This run uses the ASAP7 PDK with modified .lib files. The gates' delay, capacitance and power values were changed, so the results differ from those of the original ASAP7. The other PDK files (.lef, .gds, wire RC) are unchanged.

===== src/rtl/gate_test_sequencer.sv =====
// rtl/gate_test_sequencer.sv - walks the input-vector region, applies each vector to the DUT, writes responses back.
// Optional feature: SEQ_STEP_EN adds the step input; NEXT then waits for a step pulse.
module gate_test_sequencer #(
   parameter int SETTLE_CYCLES = 4
) (
   input  logic        clk,
   input  logic        rst_n,
   input  logic        start,
   input  logic [15:0] input_start_address,
   input  logic [15:0] input_end_address,
   input  logic [15:0] dut_start_address,
   output logic        mem_cmd_valid,
   output logic [7:0]  mem_cmd,
   output logic [15:0] mem_addr,
   output logic [7:0]  mem_wdata,
   input  logic        mem_ready,
   input  logic        mem_rdata_valid,
   input  logic [7:0]  mem_rdata,
   output logic [7:0]  dut_in,
   input  logic [7:0]  dut_out,
`ifdef SEQ_STEP_EN
   input  logic        step,
`endif
   output logic        busy,
   output logic        done,
   output logic        range_err,
   output logic [15:0] dut_end_address
);

   typedef enum logic [2:0] {
      IDLE, RD_REQ, RD_WAIT, APPLY, SETTLE, WR_REQ, NEXT, FINISH
   } state_t;

   state_t      state, state_nx;
   logic [15:0] rd_ptr, end_ptr, wr_ptr;
   logic [7:0]  result;
   logic [7:0]  settle_cnt;
   logic        advance;
   logic        range_bad;

`ifdef SEQ_STEP_EN
   assign advance = step;
`else
   assign advance = 1'b1;
`endif

   assign range_bad = (input_end_address < input_start_address);

   always_ff @(posedge clk or negedge rst_n) begin
      if (!rst_n) state <= IDLE;
      else        state <= state_nx;
   end

   // Command fields are decoded from state alone, so they cannot change while a request waits for mem_ready.
   always_comb begin
      state_nx      = state;
      mem_cmd_valid = 1'b0;
      mem_cmd       = 8'h00;
      mem_addr      = 16'h0000;
      mem_wdata     = 8'h00;
      case (state)
         IDLE:    if (start && !range_bad) state_nx = RD_REQ;
         RD_REQ: begin
            mem_cmd_valid = 1'b1;
            mem_addr      = rd_ptr;
            if (mem_ready) state_nx = RD_WAIT;
         end
         RD_WAIT: if (mem_rdata_valid) state_nx = APPLY;
         APPLY:   state_nx = SETTLE;
         SETTLE:  if (settle_cnt == 8'd0) state_nx = WR_REQ;
         WR_REQ: begin
            mem_cmd_valid = 1'b1;
            mem_cmd       = 8'h01;
            mem_addr      = wr_ptr;
            mem_wdata     = result;
            if (mem_ready) state_nx = NEXT;
         end
         NEXT:    if (advance) state_nx = (rd_ptr == end_ptr) ? FINISH : RD_REQ;
         FINISH:  state_nx = IDLE;
         default: state_nx = IDLE;
      endcase
   end

   always_ff @(posedge clk or negedge rst_n) begin
      if (!rst_n) begin
         rd_ptr          <= 16'h0000;
         end_ptr         <= 16'h0000;
         wr_ptr          <= 16'h0000;
         result          <= 8'h00;
         settle_cnt      <= 8'h00;
         dut_in          <= 8'h00;
         busy            <= 1'b0;
         done            <= 1'b0;
         range_err       <= 1'b0;
         dut_end_address <= 16'h0000;
      end else begin
         done      <= 1'b0;
         range_err <= 1'b0;
         case (state)
            IDLE: begin
               if (start) begin
                  if (range_bad) begin
                     range_err <= 1'b1;
                  end else begin
                     rd_ptr  <= input_start_address;
                     end_ptr <= input_end_address;
                     wr_ptr  <= dut_start_address;
                     busy    <= 1'b1;
                  end
               end
            end
            RD_WAIT: if (mem_rdata_valid) dut_in <= mem_rdata;
            APPLY:   settle_cnt <= 8'(SETTLE_CYCLES - 1);
            SETTLE: begin
               if (settle_cnt == 8'd0) result <= dut_out;
               else                    settle_cnt <= settle_cnt - 8'd1;
            end
            // Termination is by compare, so a range ending at FFFF never wraps rd_ptr.
            NEXT: begin
               if (advance) begin
                  if (rd_ptr == end_ptr) begin
                     dut_end_address <= wr_ptr;
                     done            <= 1'b1;
                     busy            <= 1'b0;
                  end else begin
                     rd_ptr <= rd_ptr + 16'd1;
                     wr_ptr <= wr_ptr + 16'd1;
                  end
               end
            end
            default: ;
         endcase
      end
   end

endmodule


===== config.mk =====
export PLATFORM = asap7
export DESIGN_NAME = gate_test_sequencer
export DESIGN_NICKNAME = d
export VERILOG_FILES = /design/src/rtl/gate_test_sequencer.sv
export SDC_FILE = /design/constraint.sdc
export NUM_CORES = 1
export LEC_CHECK = 0
export ABC_AREA = 0
export BUFFER_PORTS_ARGS = -buffer_cell BUFx4_ASAP7_75t_R
export CORE_MARGIN = 1
export CORE_UTILIZATION = 38
export CORNER = TC
export DETAILED_ROUTE_END_ITERATION = 7
export HOLD_SLACK_MARGIN = 12.0
export PLACE_DENSITY = 0.56
export SLEW_MARGIN = 25
export SYNTH_ARGS = -nofsm -noshare
export SYNTH_HDL_FRONTEND = slang
export SYNTH_SLANG_ARGS = --single-unit
export TC_NLDM_LIB_FILES = /design/modified/asap7sc7p5t_AO_RVT_TT_nldm_211120.lib /design/modified/asap7sc7p5t_INVBUF_RVT_TT_nldm_220122.lib /design/modified/asap7sc7p5t_OA_RVT_TT_nldm_211120.lib /design/modified/asap7sc7p5t_SIMPLE_RVT_TT_nldm_211120.lib /design/modified/asap7sc7p5t_SEQ_RVT_TT_nldm_220123.lib

===== constraint.sdc =====
# times in ps, capacitances in fF
create_clock -name clk -period 710 [get_ports clk]
set_input_delay 35.5 -clock clk [delete_from_list [all_inputs] [get_ports clk]]
set_output_delay 35.5 -clock clk [all_outputs]
set_load 1 [all_outputs]

===== asap7_excerpts/config.mk =====
# Some lines of asap7/config.mk
# A value set with ?= is a default, which the design's own settings replace.
export DONT_USE_CELLS          = *x1p*_ASAP7* *xp*_ASAP7*
export DONT_USE_CELLS          += SDF* ICG*
export IO_PLACER_H             ?= M4
export IO_PLACER_V             ?= M5
export PLACE_DENSITY ?= 0.60
export MIN_ROUTING_LAYER       ?= M2
export MIN_CLK_ROUTING_LAYER   ?= M4
export MAX_ROUTING_LAYER       ?= M7

===== asap7_excerpts/tech.lef =====
# Some lines of asap7/lef/asap7_tech_1x_201209.lef
LAYER M1
  TYPE ROUTING ;
  DIRECTION VERTICAL ;
  PITCH 0.036 ;
  WIDTH 0.018 ;
END M1
LAYER M2
  TYPE ROUTING ;
  DIRECTION HORIZONTAL ;
  WIDTH 0.018 ;
  PITCH 0.045 0.036 ;
END M2
LAYER M3
  TYPE ROUTING ;
  DIRECTION VERTICAL ;
  PITCH 0.036 ;
  WIDTH 0.018 ;
END M3
LAYER M4
  TYPE ROUTING ;
  DIRECTION HORIZONTAL ;
  PITCH 0.048 ;
  WIDTH 0.024 ;
END M4
LAYER M5
  TYPE ROUTING ;
  DIRECTION VERTICAL ;
  PITCH 0.048 ;
  WIDTH 0.024 ;
END M5
LAYER M6
  TYPE ROUTING ;
  DIRECTION HORIZONTAL ;
  PITCH 0.064 ;
  WIDTH 0.032 ;
END M6
LAYER M7
  TYPE ROUTING ;
  DIRECTION VERTICAL ;
  PITCH 0.064 ;
  WIDTH 0.032 ;
  TYPE ROUTING ;
  DIRECTION VERTICAL ;
END M7
# Some lines of asap7/lef/asap7sc7p5t_28_R_1x_220121a.lef
SITE asap7sc7p5t
  CLASS CORE ;
  SIZE 0.054 BY 0.270 ;
END asap7sc7p5t

===== asap7_excerpts/setRC.tcl =====
# Some lines of asap7/setRC.tcl
# kohm/um and fF/um, for estimates until the routed wires are extracted.
set_layer_rc -layer M2 -resistance 4.62311E-02 -capacitance 1.84542E-01
set_layer_rc -layer M3 -resistance 3.63251E-02 -capacitance 1.53955E-01
set_layer_rc -layer M4 -resistance 2.03083E-02 -capacitance 1.89434E-01
set_layer_rc -layer M5 -resistance 1.93005E-02 -capacitance 1.71593E-01
set_layer_rc -layer M6 -resistance 1.18619E-02 -capacitance 1.76146E-01
set_layer_rc -layer M7 -resistance 1.25311E-02 -capacitance 1.47030E-01
set_wire_rc -signal -resistance 3.23151E-02 -capacitance 1.73323E-01
set_wire_rc -clock -resistance 5.13971E-02 -capacitance 1.44549E-01

===== asap7_excerpts/modified/cells.lib =====
/* modified .lib (not the original values) */
/* Excerpt of the modified library that the flow read. It holds, for a selection of cell families,
   the type with the most instances after synthesis of run 1. It also covers part of the worst setup
   path after layout of run 1. Delay tables are given for some arcs of that path, cut to the rows
   and columns near its slews and loads. Of an arc's conditions, only those that set its delay on
   the path are kept. Further tables are examples, with their first few index points only. All files
   have the units and conditions of the first. Everything else is left out. */
/* /design/modified/asap7sc7p5t_AO_RVT_TT_nldm_211120.lib (modified) */
library (asap7sc7p5t_AO_RVT_TT_nldm_211120) {
  delay_model : table_lookup;
  capacitive_load_unit (1,ff);
  leakage_power_unit : "1pW";
  time_unit : "1ps";
  voltage_unit : "1V";
  input_threshold_pct_fall : 50;
  input_threshold_pct_rise : 50;
  nom_voltage : 0.7;
  output_threshold_pct_fall : 50;
  output_threshold_pct_rise : 50;
  slew_lower_threshold_pct_fall : 10;
  slew_lower_threshold_pct_rise : 10;
  slew_upper_threshold_pct_fall : 90;
  slew_upper_threshold_pct_rise : 90;
  lu_table_template (delay_template_7x7_x1) {
    variable_1 : input_net_transition;
    variable_2 : total_output_net_capacitance;
  }
  cell (AO21x1_ASAP7_75t_R) {
    area : 0.08748;
    leakage_power () {
      value : 75.2265;
    }
    pin (Y) {
      direction : output;
      function : "(A1 * A2) + (B)";
    }
    pin (A1) {
      direction : input;
      capacitance : 0.4337;
    }
    pin (A2) {
      direction : input;
      capacitance : 0.444616;
    }
    pin (B) {
      direction : input;
      capacitance : 0.445175;
    }
  }
  cell (AOI221x1_ASAP7_75t_R) {
    area : 0.20412;
    pin (Y) {
      direction : output;
      function : "(!A1 * !B1 * !C) + (!A1 * !B2 * !C) + (!A2 * !B1 * !C) + (!A2 * !B2 * !C)";
      timing () {
        related_pin : "A2";
        timing_sense : negative_unate;
        timing_type : combinational;
        when : "(A1 * B1 * !B2 * !C)";
        cell_rise (delay_template_7x7_x1) {
          index_1 ("40, 80");
          index_2 ("0.72, 1.44");
          values ( \
            "13.995, 17.05", \
            "16.8993, 20.4108" \
          );
        }
      }
    }
    pin (A1) {
      direction : input;
      capacitance : 0.688176;
    }
    pin (A2) {
      direction : input;
      capacitance : 0.65166;
    }
    pin (B1) {
      direction : input;
      capacitance : 0.687929;
    }
    pin (B2) {
      direction : input;
      capacitance : 0.656062;
    }
    pin (C) {
      direction : input;
      capacitance : 0.678018;
    }
  }
}
/* /design/modified/asap7sc7p5t_INVBUF_RVT_TT_nldm_220122.lib (modified) */
library (asap7sc7p5t_INVBUF_RVT_TT_nldm_211120) {
  lu_table_template (delay_template_7x7_x1) {
    variable_1 : input_net_transition;
    variable_2 : total_output_net_capacitance;
  }
  cell (BUFx2_ASAP7_75t_R) {
    area : 0.0729;
    leakage_power () {
      value : 103.684;
    }
    pin (Y) {
      direction : output;
      function : "A";
    }
    pin (A) {
      direction : input;
      capacitance : 0.539622;
    }
  }
  cell (BUFx3_ASAP7_75t_R) {
    area : 0.08748;
    pin (Y) {
      direction : output;
      function : "A";
      timing () {
        related_pin : "A";
        timing_sense : positive_unate;
        timing_type : combinational;
        cell_rise (delay_template_7x7_x1) {
          index_1 ("10, 20");
          index_2 ("23.04, 46.08");
          values ( \
            "38.5138, 63.5559", \
            "41.1052, 66.15" \
          );
        }
      }
    }
    pin (A) {
      direction : input;
      capacitance : 0.635886;
    }
  }
  cell (INVx1_ASAP7_75t_R) {
    area : 0.04374;
    leakage_power () {
      value : 47.0661;
    }
    pin (Y) {
      direction : output;
      function : "!A";
      timing () {
        related_pin : "A";
        timing_sense : negative_unate;
        timing_type : combinational;
        cell_rise (delay_template_7x7_x1) {
          index_1 ("40, 80");
          index_2 ("2.88, 5.76");
          values ( \
            "14.1181, 19.9809", \
            "19.3703, 27.1598" \
          );
        }
      }
    }
    pin (A) {
      direction : input;
      capacitance : 0.632327;
    }
  }
}
/* /design/modified/asap7sc7p5t_OA_RVT_TT_nldm_211120.lib (modified) */
library (asap7sc7p5t_OA_RVT_TT_nldm_211120) {
  lu_table_template (delay_template_7x7_x1) {
    variable_1 : input_net_transition;
    variable_2 : total_output_net_capacitance;
  }
  power_lut_template (power_template_7x7_x1) {
    variable_1 : input_transition_time;
    variable_2 : total_output_net_capacitance;
  }
  cell (OA21x2_ASAP7_75t_R) {
    area : 0.10206;
    leakage_power () {
      value : 126.254;
    }
    pin (Y) {
      direction : output;
      function : "(A1 * B) + (A2 * B)";
      timing () {
        related_pin : "B";
        timing_sense : positive_unate;
        timing_type : combinational;
        when : "(A1 * !A2)";
        cell_rise (delay_template_7x7_x1) {
          index_1 ("40, 80, 160, 320");
          index_2 ("11.52, 23.04");
          values ( \
            "25.1309, 36.4008", \
            "28.2384, 39.5562", \
            "32.6235, 43.9847", \
            "38.6121, 49.931" \
          );
        }
      }
      internal_power () {
        related_pin : "B";
        when : "(!A1 * A2)";
        rise_power (power_template_7x7_x1) {
          index_1 ("5, 10");
          index_2 ("1.44, 2.88");
          values ( \
            "0.238568, 0.250097", \
            "0.233482, 0.244664" \
          );
        }
      }
    }
    pin (A1) {
      direction : input;
      capacitance : 0.538043;
    }
    pin (A2) {
      direction : input;
      capacitance : 0.567344;
    }
    pin (B) {
      direction : input;
      capacitance : 0.555474;
    }
  }
}
/* /design/modified/asap7sc7p5t_SIMPLE_RVT_TT_nldm_211120.lib (modified) */
library (asap7sc7p5t_SIMPLE_RVT_TT_nldm_211120) {
  lu_table_template (delay_template_7x7_x1) {
    variable_1 : input_net_transition;
    variable_2 : total_output_net_capacitance;
  }
  power_lut_template (power_template_7x7_x1) {
    variable_1 : input_transition_time;
    variable_2 : total_output_net_capacitance;
  }
  cell (AND3x1_ASAP7_75t_R) {
    area : 0.08748;
    leakage_power () {
      value : 74.5624;
    }
    pin (Y) {
      direction : output;
      function : "(A * B * C)";
      timing () {
        related_pin : "B";
        timing_sense : positive_unate;
        timing_type : combinational;
        cell_rise (delay_template_7x7_x1) {
          index_1 ("20, 40");
          index_2 ("0.72, 1.44");
          values ( \
            "23.4621, 26.7708", \
            "26.9277, 30.3498" \
          );
        }
      }
    }
    pin (A) {
      direction : input;
      capacitance : 0.607448;
    }
    pin (B) {
      direction : input;
      capacitance : 0.569605;
    }
    pin (C) {
      direction : input;
      capacitance : 0.568859;
    }
  }
  cell (NAND2x1_ASAP7_75t_R) {
    area : 0.08748;
    leakage_power () {
      value : 63.8648;
    }
    pin (Y) {
      direction : output;
      function : "(!A) + (!B)";
      internal_power () {
        related_pin : "B";
        rise_power (power_template_7x7_x1) {
          index_1 ("5, 10, 20");
          index_2 ("0.72, 1.44, 2.88");
          values ( \
            "0.238491, 0.247978, 0.255662", \
            "0.229108, 0.236541, 0.245139", \
            "0.219827, 0.225482, 0.234049" \
          );
        }
      }
    }
    pin (A) {
      direction : input;
      capacitance : 1.0892;
    }
    pin (B) {
      direction : input;
      capacitance : 1.08936;
    }
  }
  cell (NAND3x2_ASAP7_75t_R) {
    area : 0.2916;
    pin (Y) {
      direction : output;
      function : "(!A) + (!B) + (!C)";
      timing () {
        related_pin : "C";
        timing_sense : negative_unate;
        timing_type : combinational;
        cell_fall (delay_template_7x7_x1) {
          index_1 ("20, 40, 80");
          index_2 ("23.04, 46.08");
          values ( \
            "23.186, 40.623", \
            "25.1361, 42.5931", \
            "28.6381, 46.339" \
          );
        }
      }
    }
    pin (A) {
      direction : input;
      capacitance : 2.90822;
    }
    pin (B) {
      direction : input;
      capacitance : 2.84281;
    }
    pin (C) {
      direction : input;
      capacitance : 2.62314;
    }
  }
  cell (NOR2x1_ASAP7_75t_R) {
    area : 0.08748;
    leakage_power () {
      value : 78.7803;
    }
    pin (Y) {
      direction : output;
      function : "(!A * !B)";
      timing () {
        related_pin : "A";
        timing_sense : negative_unate;
        timing_type : combinational;
        cell_rise (delay_template_7x7_x1) {
          index_1 ("5, 10, 20");
          index_2 ("0.72, 1.44, 2.88");
          values ( \
            "5.69764, 7.42002, 10.8131", \
            "6.6207, 8.35668, 11.7674", \
            "8.08626, 10.018, 13.447" \
          );
        }
      }
    }
    pin (A) {
      direction : input;
      capacitance : 0.841142;
    }
    pin (B) {
      direction : input;
      capacitance : 0.854431;
    }
  }
  cell (OR2x2_ASAP7_75t_R) {
    area : 0.08748;
    pin (Y) {
      direction : output;
      function : "(A) + (B)";
      timing () {
        related_pin : "B";
        timing_sense : positive_unate;
        timing_type : combinational;
        cell_rise (delay_template_7x7_x1) {
          index_1 ("20, 40");
          index_2 ("11.52, 23.04");
          values ( \
            "21.0092, 32.0692", \
            "23.8301, 34.801" \
          );
        }
      }
    }
    pin (A) {
      direction : input;
      capacitance : 0.46618;
    }
    pin (B) {
      direction : input;
      capacitance : 0.479103;
    }
  }
  cell (OR3x1_ASAP7_75t_R) {
    area : 0.08748;
    leakage_power () {
      value : 72.1141;
    }
    pin (Y) {
      direction : output;
      function : "(A) + (B) + (C)";
    }
    pin (A) {
      direction : input;
      capacitance : 0.544188;
    }
    pin (B) {
      direction : input;
      capacitance : 0.508817;
    }
    pin (C) {
      direction : input;
      capacitance : 0.50908;
    }
  }
  cell (TIEHIx1_ASAP7_75t_R) {
    area : 0.04374;
    leakage_power () {
      value : 0.806686;
    }
    pin (H) {
      direction : output;
      function : "1";
    }
  }
  cell (XOR2x2_ASAP7_75t_R) {
    area : 0.16038;
    leakage_power () {
      value : 248.867;
    }
    pin (Y) {
      direction : output;
      function : "(A * !B) + (!A * B)";
      timing () {
        related_pin : "A";
        timing_sense : positive_unate;
        timing_type : combinational;
        when : "!B";
        cell_rise (delay_template_7x7_x1) {
          index_1 ("5, 10, 20");
          index_2 ("1.44, 2.88, 5.76");
          values ( \
            "11.1987, 13.098, 16.3529", \
            "11.7851, 13.6831, 16.9381", \
            "12.8726, 14.7616, 18.0053" \
          );
        }
      }
    }
    pin (A) {
      direction : input;
      capacitance : 0.976087;
    }
    pin (B) {
      direction : input;
      capacitance : 1.03035;
    }
  }
}
/* /design/modified/asap7sc7p5t_SEQ_RVT_TT_nldm_220123.lib (modified) */
library (asap7sc7p5t_SEQ_RVT_TT_nldm_220123) {
  lu_table_template (delay_template_7x7) {
    variable_1 : input_net_transition;
    variable_2 : total_output_net_capacitance;
  }
  power_lut_template (passive_power_template_7x1) {
    variable_1 : input_transition_time;
  }
  cell (DFFASRHQNx1_ASAP7_75t_R) {
    area : 0.37908;
    leakage_power () {
      value : 222.187;
    }
    pin (QN) {
      direction : output;
      function : "IQN";
      timing () {
        related_pin : "CLK";
        timing_sense : non_unate;
        timing_type : rising_edge;
        cell_fall (delay_template_7x7) {
          index_1 ("10, 20, 40");
          index_2 ("2.88, 5.76, 11.52");
          values ( \
            "55.8458, 66.7233, 84.2351", \
            "58.568, 69.4475, 86.9608", \
            "63.1589, 74.0416, 91.5673" \
          );
        }
      }
    }
    pin (CLK) {
      direction : input;
      capacitance : 0.351803;
      internal_power () {
        when : "(!D * !RESETN * !SETN * !QN)";
        rise_power (passive_power_template_7x1) {
          index_1 ("5, 10, 20");
          values ( \
            "0.395181, 0.39088, 0.383657" \
          );
        }
      }
    }
    pin (D) {
      direction : input;
      capacitance : 0.426876;
    }
    pin (RESETN) {
      direction : input;
      capacitance : 0.56224;
    }
    pin (SETN) {
      direction : input;
      capacitance : 0.820382;
    }
    ff (IQN,IQNN) {
      clear : "!SETN";
      clocked_on : "CLK";
      next_state : "!D";
      preset : "!RESETN";
    }
  }
}

Results with the modified .lib:
== Word level (Yosys, flattened, before mapping) ==
Cells that the tools add are included.

* Register bits: 94
* Output and inout port bits: 60
* Word-level logic and storage cells: 79

* $add $sub $neg: 3
* Magnitude comparators: 1
* Equality and inequality tests: 18
* Mux-type cells: 30
* Bitwise gates (word level): 1
* Reduce and logical (&&, ||, !) cells: 15

{| class="wikitable"
|+ Operators by type and width
! kind !! count
|-
| $mux 16 || 6
|-
| $pmux 16 s2 || 3
|-
| $add 16x1->16 const B || 2
|-
| $pmux 3 s8 || 1
|-
| $ne 2x2->1 const B || 10
|-
| $mux 3 || 6
|-
| $eq 16x16->1 || 1
|-
| $lt 16x16->1 || 1
|-
| $mux 8 || 2
|-
| $pmux 8 s2 || 1
|-
| $eq 3x3->1 const B || 4
|-
| $mux 1 || 10
|-
| $logic_not 8->1 || 1
|-
| $reduce_and 2->1 || 4
|-
| $reduce_and 4->1 || 2
|-
| $sub 8x1->8 const B || 1
|-
| $eq 3x2->1 const B || 2
|-
| $reduce_and 5->1 || 1
|-
| $reduce_bool 2->1 || 2
|-
| $eq 3x1->1 const B || 1
|-
| $logic_not 3->1 || 1
|-
| $reduce_and 3->1 || 1
|-
| $pmux 1 s2 || 1
|-
| $reduce_or 2->1 || 1
|-
| 3 further kinds || 3
|}

== Logic depth before layout (Yosys ltp) ==
Gate-level depths: netlist of run 1.

* Depth after elaboration: 5
* Depth in mapped cells: 11

== Worst setup path after synthesis of run 1 ==
Ideal clock, no wire load.

* Path kind: reg-to-reg
* Start point: reg settle_cnt[0]
* End point: reg state[0]
* Arrival time: 230.4 ps
* Required time: 695.4 ps
* Path slack: 464.9 ps
* Stages on the path, launching flop included: 10
* Buffers on the path: 2
* Clock period less this slack: 245.1 ps
* Path through: DFFASRHQNx1 AND3x2 AND3x2 AND3x2 AO21x1 BUFx6f OA211x2 AND2x4 AO32x1 BUFx6f

* Longest elaborated chain between the ends: 3

{| class="wikitable"
|+ Ends and longest elaborated chain
! item !! RTL line !! RTL
|-
| start, declared || 37 || <nowiki>logic [7:0] settle_cnt;</nowiki>
|-
| start signal, assigned || 113 || <nowiki>APPLY: settle_cnt <= 8'(SETTLE_CYCLES - 1);</nowiki>
|-
| start signal, assigned || 116 || <nowiki>else settle_cnt <= settle_cnt - 8'd1;</nowiki>
|-
| $logic_not 8->1 || 70 || <nowiki>SETTLE: if (settle_cnt == 8'd0) state_nx = WR_REQ;</nowiki>
|-
| $ne 2x2->1 (no source line) || n/a ||
|-
| $reduce_and 5->1 (no source line) || n/a ||
|-
| end signal, assigned || 51 || <nowiki>else state <= state_nx;</nowiki>
|-
| end, declared || 34 || <nowiki>state_t state, state_nx;</nowiki>
|}

Every way passes these cells.
A chain may end at the register's enable or synchronous reset.

== Worst setup path in the final report of run 1 ==
* Start point: reg state[1]
* End point: reg rd_ptr[14]

* Longest elaborated chain between the ends: 3
* Elaborated cells on any way between the ends: 8

{| class="wikitable"
|+ Ends and longest elaborated chain
! item !! RTL line !! RTL
|-
| $eq 3x3->1 / $logic_not 3->1 (equally long branches) || 99 || <nowiki>case (state)</nowiki>
|-
| $ne 2x2->1 (no source line) / $reduce_bool 2->1 (equally long branches) || n/a ||
|-
| $reduce_and 4->1 (no source line) || n/a ||
|-
| end signal, assigned || 105 || <nowiki>rd_ptr <= input_start_address;</nowiki>
|-
| end signal, assigned || 126 || <nowiki>rd_ptr <= rd_ptr + 16'd1;</nowiki>
|-
| end, declared || 35 || <nowiki>logic [15:0] rd_ptr, end_ptr, wr_ptr;</nowiki>
|}

Parallel ways exist; a longest one is shown, timed or not.

== Cells and area after synthesis of run 1, for the excerpt's cell types ==
{| class="wikitable"
|+ Cells by type
! cell !! count !! total area (sq um)
|-
| DFFASRHQNx1 || 94 || 35.634
|-
| INVx1 || 85 || 3.718
|-
| OA21x2 || 70 || 7.144
|-
| NAND2x1 || 57 || 4.986
|-
| BUFx2 || 47 || 3.426
|-
| AND3x1 || 31 || 2.712
|-
| NOR2x1 || 28 || 2.449
|-
| AO21x1 || 26 || 2.274
|-
| XOR2x2 || 17 || 2.726
|-
| OR3x1 || 16 || 1.400
|-
| OR2x2 || 13 || 1.137
|-
| BUFx3 || 11 || 0.962
|-
| AOI221x1 || 4 || 0.816
|-
| NAND3x2 || 1 || 0.292
|-
| TIEHIx1 || 1 || 0.044
|-
| types not in the excerpt (27) || 162 || 21.185
|-
| all cells || 663 || 90.906
|}

== Worst setup path after layout of run 1, arc by arc ==
Loads are pin plus wire capacitance. Wire resistance can move a delay away from a plain table lookup.

* Path kind: reg-to-reg
* Launch clock arrival: 52.2 ps

{| class="wikitable"
|+ Arcs
! cell !! arc !! edges !! wire delay to the input (ps) !! input slew (ps) !! fanout !! output load (fF) !! arc delay (ps) !! output arrival (ps)
|-
| DFFASRHQNx1 || CLK -> QN || rise -> fall || 0.0 || 20.6 || 11 || 8.36 || 77.1 || 129.2
|-
| INVx1 || A -> Y || fall -> rise || 0.8 || 62.2 || 5 || 3.10 || 17.5 || 147.6
|-
| AND3x1 || B -> Y || rise -> rise || 0.1 || 21.1 || 1 || 0.73 || 23.7 || 171.4
|-
| BUFx3 || A -> Y || rise -> rise || 0.1 || 12.3 || 41 || 39.70 || 52.3 || 223.8
|-
| OA21x2 || B -> Y || rise -> rise || 4.2 || 109.2 || 18 || 13.70 || 30.4 || 258.4
|-
| OR2x2 || B -> Y || rise -> rise || 2.2 || 35.6 || 18 || 16.11 || 26.8 || 287.4
|-
| NAND3x2 || C -> Y || rise -> fall || 0.9 || 38.6 || 31 || 33.42 || 29.6 || 317.9
|-
| AOI221x1 || A2 -> Y || fall -> rise || 6.6 || 77.7 || 1 || 0.50 || 15.7 || 340.1
|}

* Arrival time: 340.2 ps
* Required time: 747.3 ps
* Path slack: 407.1 ps

Results with the modified .lib:
==> results of run 1 <==
## kinds of logic (layout without fill, tap and decap cells)
group                  count (synthesis)  after routing  synth area share (%)
buffers and inverters                150            312                 9.944
AO/OA/AOI/OAI                        199            199                 26.70
XOR/XNOR                              24             24                 4.234
other                                  2            101               0.09623
AND/OR/NAND/NOR                      194            194                 19.82
flip-flops                            94             94                 39.20
## worst paths after layout
path	startpoint	depth (start not counted)	slack [ps]	endpoint
hold / removal	rst_n	1	10	end_ptr[12]
hold reg to reg	busy	1	44	busy
max in group asynchronous	rst_n	1	657	wr_ptr[1]
setup reg to reg	state[1]	7	407	rd_ptr[14]
setup / recovery	state[1]	7	407	rd_ptr[14]
min in group clk	input_start_address[1]	4	14	rd_ptr[1]
## state kept, by name, indices dropped and copies added, names as in the netlist
name / cells
wr_ptr: 16
settle_cnt: 8
state: 3
dut_end_address: 16
dut_in: 8
done: 1
end_ptr: 16
range_err: 1
result: 8
rd_ptr: 16
busy: 1
## layout make-up
class	count	area [um^2]	area share, %
clock buffers	14	1.589	1.396
clock inverters	2	0.1604	0.1409
inverters	85	3.718	3.265
multi-input cells	417	46.15	40.53
flip-flops and latches	94	35.63	31.30
well taps	112	3.266	2.868
tie cells	101	4.418	3.880
repair buffers	211	18.92	16.62
## power by group
group | total (mW) | internal [mW] | switching [mW] | leakage (nW)
clock network | 0.0910 | 0.0448 | 0.0462 | 1.66
logic | 0.467 | 0.278 | 0.189 | 49.9
registers | 0.418 | 0.330 | 0.0879 | 12.2
## metal layers
| layer | up-vias | part of all wire, % | GRT usage [%] | wire length [um] |
|---|---|---|---|---|
| M5 | 0 | 3.0 | 1.985 | 64 |
| M6 | 0 | 0 | 0 | 0 |
| M4 | 76 | 7.9 | 2.575 | 168 |
| M7 | - | 0 | 0 | 0 |
| M2 | 4018 | 40 | 19.71 | 864 |
| M3 | 358 | 49 | 16.92 | 1037 |
| M1 | 2682 | - | - | - |
## what timing repair did
| item | in CTS | in global routing |
|---|---|---|
| hold buffers | 76 | 13 |
| setup buffers | 0 | 0 |
| endpoints found under the hold margin | 56 | 13 |
| gates resized for setup | 0 | 0 |
## synth_stat cells (11+ instances only)
cell type / number / share of area [%]
OAI21x1: 11 / 1.4
NOR2x1: 28 / 2.7
OA21x2: 70 / 7.9
XOR2x2: 17 / 3.0
OR4x1: 14 / 1.6
OR3x1: 16 / 1.5
DFFASRHQNx1: 94 / 39
AND3x1: 31 / 3.0
AO21x1: 26 / 2.5
BUFx3: 11 / 1.1
OAI22x1: 38 / 6.1
BUFx2: 47 / 3.8
AND4x1: 12 / 1.3
INVx1: 85 / 4.1
NAND2x1: 57 / 5.5
OR2x2: 13 / 1.3
==> results by group, run 1 <==
Pwr
  • P_leak: 63.74 nW
  • Pwr dens: 8570 mW/mm^2
  • PnR Total Power: 975.7 uW
  • VDD IR max: 0.002269 V

Place
  • Routability cong.: 0.5612
  • # placed instances: 931
  • Placed Area: 105.6 um^2
  • I/O Buffers: 121
  • DPL Wire Length: 1.514 mm
  • Setup WS pre-CTS: 412.0 ps

Finish
  • Share of layout cells above drive strength 1: 40.15%
  • Most frequent cells in the layout: BUFx4 (130), DFFASRHQNx1 (94), TIEHIx1 (94)
  • Most common cell after layout, fill and taps aside: BUFx4
  • Finished layout cell area: 113.9 um^2
  • Antenna fix cells: 0
  • Synth-to-Final Area Change: 25.24%
  • Final core occ: 48.93%
  • Final #Nets: 988
  • Final std cells w/o fill: 1036
  • Filler cell count in the final layout: 1232

Synth
  • Mapped Area: 90.91 um^2
  • Primary FF master, synth: DFFASRHQNx1
  • Cells after Synth: 663
  • Flip-flop and latch count after synthesis: 94
  • Syn_area_per_cell: 0.1371 um^2
  • Synth unique cells: 42
  • Syn. warnings: 1
  • Async SR Flop Fraction: 100.0%
  • Part of the Yosys area used for sequential elements: 39.20%

Global route
  • All-Layer GR Usage: 8.426%
  • First-pass GRT wire length: 3.339 mm
  • Largest net degree at the start of global routing: 95
  • Vias in the first global route: 6648
  • GR Overflow Total: 0

Floorplan
  • Die width: 17.47 um
  • IO Pins: 129
  • Initial Util: 39.07%
  • DIE HEIGHT: 17.47 um
  • Row count: 56
  • Die area: 305.1 um^2
  • Core ar.: 232.7 um^2

Detailed routing
  • Routed wire length per instance: 2.060 um
  • Antenna-violating nets left: 0
  • Final WL: 2.134 mm
  • Iter 0 DRT Violations: 205
  • Via density per instance: 6.886
  • Initial DRT Pass Iterations: 4
  • Via Count: 7134
  • DRC errors left: 0

Job
  • Max Cap Viol: 0

Critical path
  • CP Launch Type: flip-flop
  • Slowest stage cell, crit path: DFFASRHQNx1
  • Top Family by Delay on Critical Path: simple AND/OR/NAND/NOR gates
  • CP endpoint kind: flip-flop
  • CP Max Fanout: 41
  • CP arrival: 340 ps
  • CP Buf/Inv Count: 2
  • Crit path cell chain: INVx1, AND3x1, BUFx3, OA21x2, OR2x2, NAND3x2, AOI221x1
  • Largest stage delay on the critical path: 77 ps
  • WS Path Type: flip-flop to flip-flop
  • Req. time, crit path: 747 ps

Timing
  • Part of the cycle the worst path needs: 42.66%
  • Post-route setup slack: 407.1 ps
  • Count of final setup violators: 0
  • Post-route clock skew: 4.351 ps
  • Setup TNS: 0 ps
  • WHS: 10.37 ps
  • Final Critical Period: 302.9 ps
  • Unrepaired setup endpoints after global routing: false
  • Fmax: 3301 MHz
  • Endpoints failing hold: 0
  • Tightest Pin Transition: 165.6 ps
  • Slew headroom: 48.26%
  • Slew Limit Fails: 0

Hold path
  • Tightest Hold Check Type: input pin to async pin

CTS
  • Root Driver: BUFx4
  • Reg clk slew, reported paths: 21 ps
  • CTS tree: done
  • Longest Clk Path Bufs: 2
  • H-tree Lvls: 3
  • Clock latency on the worst-skew pair: 53 ps
  • TritonCTS buffer count: 9
  • CTS sink cnt: 94

Outcome
  • Status: completed
Power figures use the tool's default switching activity.
==> run 2, diff against run 1 <==
==> constraint.sdc (replaced) <==
# times in ps, capacitances in fF
create_clock -name clk -period 300 [get_ports clk]
set_input_delay 15 -clock clk [delete_from_list [all_inputs] [get_ports clk]]
set_output_delay 15 -clock clk [all_outputs]
set_load 1 [all_outputs]
Results with the modified .lib:
==> results by group, run 2 (synthesis gave the netlist of run 1 again) <==
CTS
  • Post-CTS sizing: 0 (unchanged)
  • CTS sink cnt: 94 (unchanged)
  • Clock latency on the worst-skew pair: 52 ps (about the same)
  • H-tree Lvls: 3 (unchanged)
  • Post-CTS Repair Setup Buffers: 0 (unchanged)
  • TritonCTS buffer count: 9 (unchanged)
  • CTS tree: done
  • CTS Hold Bufs: 179 (+140%)
  • Root Driver: BUFx4
  • Reg clk slew, reported paths: 21 ps (about the same)
  • Longest Clk Path Bufs: 2 (unchanged)

Timing
  • Slew Limit Fails: 0 (unchanged)
  • Part of the cycle the worst path needs: 90.13% (+47 points)
  • Final Critical Period: 270.4 ps (-32.52 ps)
  • Count of final setup violators: 0 (unchanged)
  • Setup TNS: 0 ps (unchanged)
  • Tightest Pin Transition: 166.2 ps (+0.6385 ps)
  • Post-route clock skew: 3.820 ps (-0.5307 ps)
  • Slew headroom: 48.06% (-0.20 points)
  • Unrepaired setup endpoints after global routing: false
  • Fmax: 3698 MHz (+12%)
  • Endpoints failing hold: 0 (unchanged)

Critical path
  • CP Launch Point: state[0]
  • Crit path cell chain: NAND2x1, OR2x2, OR4x1, NAND3x2, AOI221x1, BUFx2
  • FF-to-FF setup slack: 30 ps (-377 ps)
  • Reg2Reg Depth: 6 (-1)
  • Largest stage delay on the critical path: 81 ps (+4 ps)
  • Slowest stage cell, crit path: DFFASRHQNx1
  • CP arrival: 318 ps (-22 ps)
  • CP endpoint kind: flip-flop
  • R2r endpoint: wr_ptr[1]
  • Req. time, crit path: 348 ps (-399 ps)
  • CP Max Fanout: 31 (-24%)
  • Worst R2R Start: state[0]
  • WS Path Type: flip-flop to flip-flop
  • CP Launch Type: flip-flop

Detailed routing
  • Via density per instance: 6.611 (-4.0%)
  • Routed wire length per instance: 1.959 um (-4.9%)
  • Via Count: 7543 (+5.7%)
  • DRC errors left: 0 (unchanged)
  • Iter 0 DRT Violations: 140 (-32%)
  • Final WL: 2.235 mm (+4.7%)
  • Antenna-violating nets left: 0 (unchanged)
  • Initial DRT Pass Iterations: 4 (unchanged)

Pwr
  • Comb power frac: 51.7% (+3.9 points)
  • Sw Ratio: 32.53% (-0.59 points)
  • P_leak: 71.04 nW (+11%)
  • Sequential share of power: 39.1% (-3.7 points)
  • Switch Pwr: 805.8 uW (+150%)
  • VDD IR max: 0.005337 V (+140%)
  • Pwr dens: 20280 mW/mm^2 (+140%)
  • Clk pwr share: 9.3% (about the same)
  • Cell-internal power: 1.671 mW (+160%)

Place
  • Routability cong.: 0.5752 (+2.5%)
  • DPL Wire Length: 1.590 mm (+5.1%)
  • # placed instances: 946 (+1.6%)
  • I/O Buffers: 121 (unchanged)
  • Placed Area: 107.1 um^2 (+1.4%)

Hold path
  • Tightest Hold Check Type: input pin to flip-flop
  • Hold Path End: rd_ptr[11]
  • Hold depth: 6
  • Hold path start: input_start_address[11]

Finish
  • Share of layout cells above drive strength 1: 46.26% (+6.1 points)
  • Synth-to-Final Area Change: 34.36%
  • Final std cells w/o fill: 1141 (+10%)
  • Most frequent cells in the layout: BUFx2 (182), BUFx4 (130), DFFASRHQNx1 (94), TIEHIx1 (94), INVx1 (85)
  • Final #Nets: 1095 (+11%)
  • Finished layout cell area: 122.1 um^2 (+7.3%)
  • Final core occ: 52.49% (+3.6 points)
  • Antenna fix cells: 0 (unchanged)
  • Most common cell after layout, fill and taps aside: BUFx2

Outcome
  • Status: completed

Global route
  • GR Overflow Total: 0 (unchanged)
  • First-pass GRT wire length: 3.520 mm (+5.4%)
  • Largest net degree at the start of global routing: 70 (-26%)
  • All-Layer GR Usage: 8.899% (+0.47 points)
  • Vias in the first global route: 7126 (+7.2%)

Job
  • Max Cap Viol: 0 (unchanged)

Floorplan
  • DIE HEIGHT: 17.47 um (unchanged)
  • Die width: 17.47 um (unchanged)
  • Core ar.: 232.7 um^2 (unchanged)
  • Initial Util: 39.07% (unchanged)
  • Die area: 305.1 um^2 (unchanged)
  • IO Pins: 129 (unchanged)
  • Row count: 56 (unchanged)
==> run 2: changes by cell type in the layout (fill, tap and decap cells not counted), sizes merged <==
cell	before	now
BUF	225	332
INV	87	85
==> run 2: how the worst max path moves through the flow <==
stage	endpoint	depth (start not counted)
2_1_floorplan	state[0]	9
3_3_place_gp	wr_ptr[11]	9
3_5_place_dp	rd_ptr[14]	8
4_1_cts	rd_ptr[1]	8
5_1_grt	rd_ptr[1]	8
6_report	wr_ptr[1]	6
==> run 2: final cells by class <==
type,instances,area [um^2]
Sequential cell,94,35.63
Timing Repair Buffer,318,27.12
Clock buffer,14,1.837
Multi-Input combinational cell,417,46.15
Inverter,85,3.718
Fill cell,1262,110.6
Tap cell,112,3.266
Tie cell,101,4.418
==> run 2: through the flow <==
| stage | hold slack (ps) | worst slack (ps) | power [mW] |
|---|---|---|---|
| floorplan | -2.142 | 54.93 | 1.951 |
| global placement | 35.32 | 48.23 | 2.120 |
| finish | 14.27 | 29.62 | 2.477 |
| global route | 12.14 | 20.67 | 2.553 |
| detailed placement | 35.43 | 43.89 | 2.129 |
| CTS | 12.02 | 35.13 | 2.476 |
==> run 2: per-layer routing <==
metal | up-vias | global-route usage, % | routed length [um]
M1 | 2894 | - | -
M2 | 4166 | 20.61 | 888
M3 | 405 | 18.09 | 1091
M4 | 78 | 2.678 | 189
M5 | 0 | 2.051 | 66
M6 | 0 | 0 | 0
M7 | - | 0 | 0
==> run 2: power by group through the flow <==
stage	logic (mW)	clock network, mW	registers (mW)
finish	1.28	0.229	0.968
floorplan	1.05	0	0.901
detailed placement	1.15	0	0.980
global placement	1.14	0	0.978
CTS	1.28	0.233	0.966
global route	1.33	0.242	0.979
==> run 2: worst max-delay path, delay by kind of cell (launching register included) <==
| family | cells | cell delay (ps) |
|---|---|---|
| AND/OR/NAND/NOR | 4 | 131 |
| flip-flops | 1 | 81 |
| buffers and inverters | 1 | 19 |
| AO/OA/AOI/OAI | 1 | 20 |
==> run 3, diff against run 2 <==
--- a/config.mk
+++ b/config.mk
@@ -7,12 +7,15 @@
 export LEC_CHECK = 0
 export ABC_AREA = 0
 export BUFFER_PORTS_ARGS = -buffer_cell BUFx4_ASAP7_75t_R
+export CAP_MARGIN = 20
+export CELL_PAD_IN_SITES_DETAIL_PLACEMENT = 0
+export CELL_PAD_IN_SITES_GLOBAL_PLACEMENT = 1
 export CORE_MARGIN = 1
 export CORE_UTILIZATION = 38
 export CORNER = TC
 export DETAILED_ROUTE_END_ITERATION = 7
 export HOLD_SLACK_MARGIN = 12.0
-export PLACE_DENSITY = 0.56
+export PLACE_DENSITY = 0.67
 export SLEW_MARGIN = 25
 export SYNTH_ARGS = -nofsm -noshare
 export SYNTH_HDL_FRONTEND = slang
==> constraint.sdc (replaced) <==
# times in ps, capacitances in fF
create_clock -name clk -period 300 [get_ports clk]
set_input_delay 15 -clock clk [delete_from_list [all_inputs] [get_ports clk]]
set_output_delay 15 -clock clk [all_outputs]
set_load 5 [all_outputs]
Results with the modified .lib:
==> results by group, run 3 (synthesis gave the netlist of run 1 again) <==
Timing
  • Final Critical Period: 271.0 ps (+0.6613 ps)
  • Endpoints failing hold: 0 (unchanged)
  • Post-route clock skew: 4.355 ps (+0.5345 ps)
  • Post-route setup slack: 28.96 ps (-0.6613 ps)
  • Fmax: 3689 MHz (-0.24%)
  • Slew Limit Fails: 0 (unchanged)
  • Part of the cycle the worst path needs: 90.35% (+0.22 points)
  • Count of final setup violators: 0 (unchanged)
  • Setup TNS: 0 ps (unchanged)
  • Slew headroom: 47.50% (-0.56 points)
  • Unrepaired setup endpoints after global routing: false
  • Tightest Pin Transition: 168.0 ps (+1.803 ps)
  • WHS: 14.35 ps (+0.07930 ps)

Finish
  • Antenna fix cells: 0 (unchanged)
  • Most frequent cells in the layout: BUFx2 (187), BUFx4 (130), DFFASRHQNx1 (94), TIEHIx1 (94), INVx1 (85)
  • Most common cell after layout, fill and taps aside: BUFx2
  • Final core occ: 52.63% (+0.14 points)
  • Final #Nets: 1099 (+0.37%)
  • Filler cell count in the final layout: 1296 (+2.7%)
  • Share of layout cells above drive strength 1: 46.52% (+0.26 points)
  • Synth-to-Final Area Change: 34.71%

CTS
  • CTS tree: done
  • Clock latency on the worst-skew pair: 53 ps (about the same)
  • H-tree Lvls: 3 (unchanged)
  • Reg clk slew, reported paths: 21 ps (about the same)
  • Root Driver: BUFx4
  • Post-CTS Repair Setup Buffers: 0 (unchanged)
  • CTS sink cnt: 94 (unchanged)
  • TritonCTS buffer count: 9 (unchanged)
  • Longest Clk Path Bufs: 2 (unchanged)

Critical path
  • WS Path Type: flip-flop to primary output
  • Largest stage delay on the critical path: 78 ps (-3 ps)
  • Slowest stage cell, crit path: DFFASRHQNx1
  • CP Launch Type: flip-flop
  • Crit path cell chain: INVx1, OR3x1, BUFx6f, OAI22x1, BUFx4
  • CP Max Fanout: 13 (-58%)
  • CP Buf/Inv Count: 3 (+2)
  • CP arrival: 256 ps (-62 ps)
  • Top Family by Delay on Critical Path: flip-flops
  • Req. time, crit path: 285 ps (-63 ps)
  • CP endpoint kind: primary output

Place
  • I/O Buffers: 121 (unchanged)
  • DPL Wire Length: 1.592 mm (+0.12%)
  • Routability cong.: 0.5714 (-0.66%)
  • Setup WS pre-CTS: 55.58 ps (+11.69 ps)

Detailed routing
  • Via Count: 7536 (-0.093%)
  • Final WL: 2.244 mm (+0.40%)
  • Routed wire length per instance: 1.958 um (about the same)
  • Antenna-violating nets left: 0 (unchanged)
  • DRC errors left: 0 (unchanged)
  • Iter 0 DRT Violations: 201 (+44%)
  • Initial DRT Pass Iterations: 4 (unchanged)
  • Via density per instance: 6.576 (-0.53%)

Floorplan
  • Die width: 17.47 um (unchanged)
  • Core ar.: 232.7 um^2 (unchanged)
  • DIE HEIGHT: 17.47 um (unchanged)
  • Die area: 305.1 um^2 (unchanged)
  • Row count: 56 (unchanged)
  • Initial Util: 39.07% (unchanged)
  • IO Pins: 129 (unchanged)

Global route
  • Vias in the first global route: 7262 (+1.9%)
  • All-Layer GR Usage: 8.960% (+0.061 points)
  • Largest net degree at the start of global routing: 73 (+4.3%)
  • First-pass GRT wire length: 3.548 mm (+0.80%)
  • GR Overflow Total: 0 (unchanged)

Pwr
  • Pwr dens: 20930 mW/mm^2 (+3.2%)
  • P_leak: 71.16 nW (+0.16%)
  • VDD IR max: 0.006707 V (+26%)

Outcome
  • Status: completed

Job
  • Max Cap Viol: 0 (unchanged)

Hold path
  • Tightest Hold Check Type: input pin to flip-flop
[run 3: cell count changes in the layout (fill, tap and decap cells not counted)]
cell,before,now
BUFx2,182,187
BUFx10,2,1
INVx5,0,1
BUFx5,0,1
BUFx4f,1,2
BUFx3,13,11
[run 3: timing repair]
| item | CTS | global route |
|---|---|---|
| endpoints found under the setup margin | 0 | 0 |
| hold buffers | 182 | 5 |
| hold endpoints to repair | 161 | 5 |
| gates resized for setup | 0 | 0 |
[run 3: layer usage]
| layer | track usage (%) | routed length [um] |
|---|---|---|
| M7 | 0 | 0 |
| M5 | 2.038 | 64 |
| M4 | 2.253 | 175 |
| M6 | 0 | 0 |
| M3 | 18.37 | 1102 |
| M2 | 21.04 | 901 |
[run 3: path summary, 6_finish.rpt]
| kind | start | to | slack [ps] | cells after the start |
|---|---|---|---|---|
| worst max-delay path | state[1] | mem_addr[14] | 29 | 5 |
| worst min register to register | busy | busy | 43 | 1 |
| worst min-delay path | input_start_address[2] | rd_ptr[2] | 14 | 6 |
| max in group asynchronous | rst_n | dut_end_address[12] | 210 | 5 |
| min in group asynchronous | rst_n | end_ptr[0] | 22 | 4 |
| worst max register to register | rd_ptr[9] | rd_ptr[14] | 35 | 8 |
[run 3: layout make-up]
class / instances / area [um^2] / share of cell area (%)
clock buffers: 14 / 1.793 / 1.464
clock inverters: 1 / 0.1021 / 0.08334
inverters: 85 / 3.718 / 3.036
multi-input cells: 417 / 46.15 / 37.68
flip-flops and latches: 94 / 35.63 / 29.10
well taps: 112 / 3.266 / 2.667
tie cells: 101 / 4.418 / 3.608
repair buffers: 322 / 27.38 / 22.36
[run 3: report_power, final]
part           total, mW  switching, mW  internal, mW
registers          0.967          0.187         0.781
clock network      0.231          0.109         0.121
logic               1.36          0.593         0.771
[run 3: worst min-delay path, stage by stage]
cell and delay, ps:
BUFx2 12, BUFx4 19, BUFx2 14, INVx1 6, OA21x2 10, OAI22x1 3
[run 3: metrics by stage]
| step | instance area (um^2) | power [mW] | cells |
|---|---|---|---|
| final | 122.5 | 2.563 | 1146 |
| after global placement | 106.9 | 2.203 | 944 |
| after detailed placement | 106.9 | 2.209 | 944 |
| after CTS | 122.1 | 2.563 | 1141 |
| after global routing | 122.5 | 2.638 | 1146 |
| after floorplan | 95.24 | 2.033 | 762 |
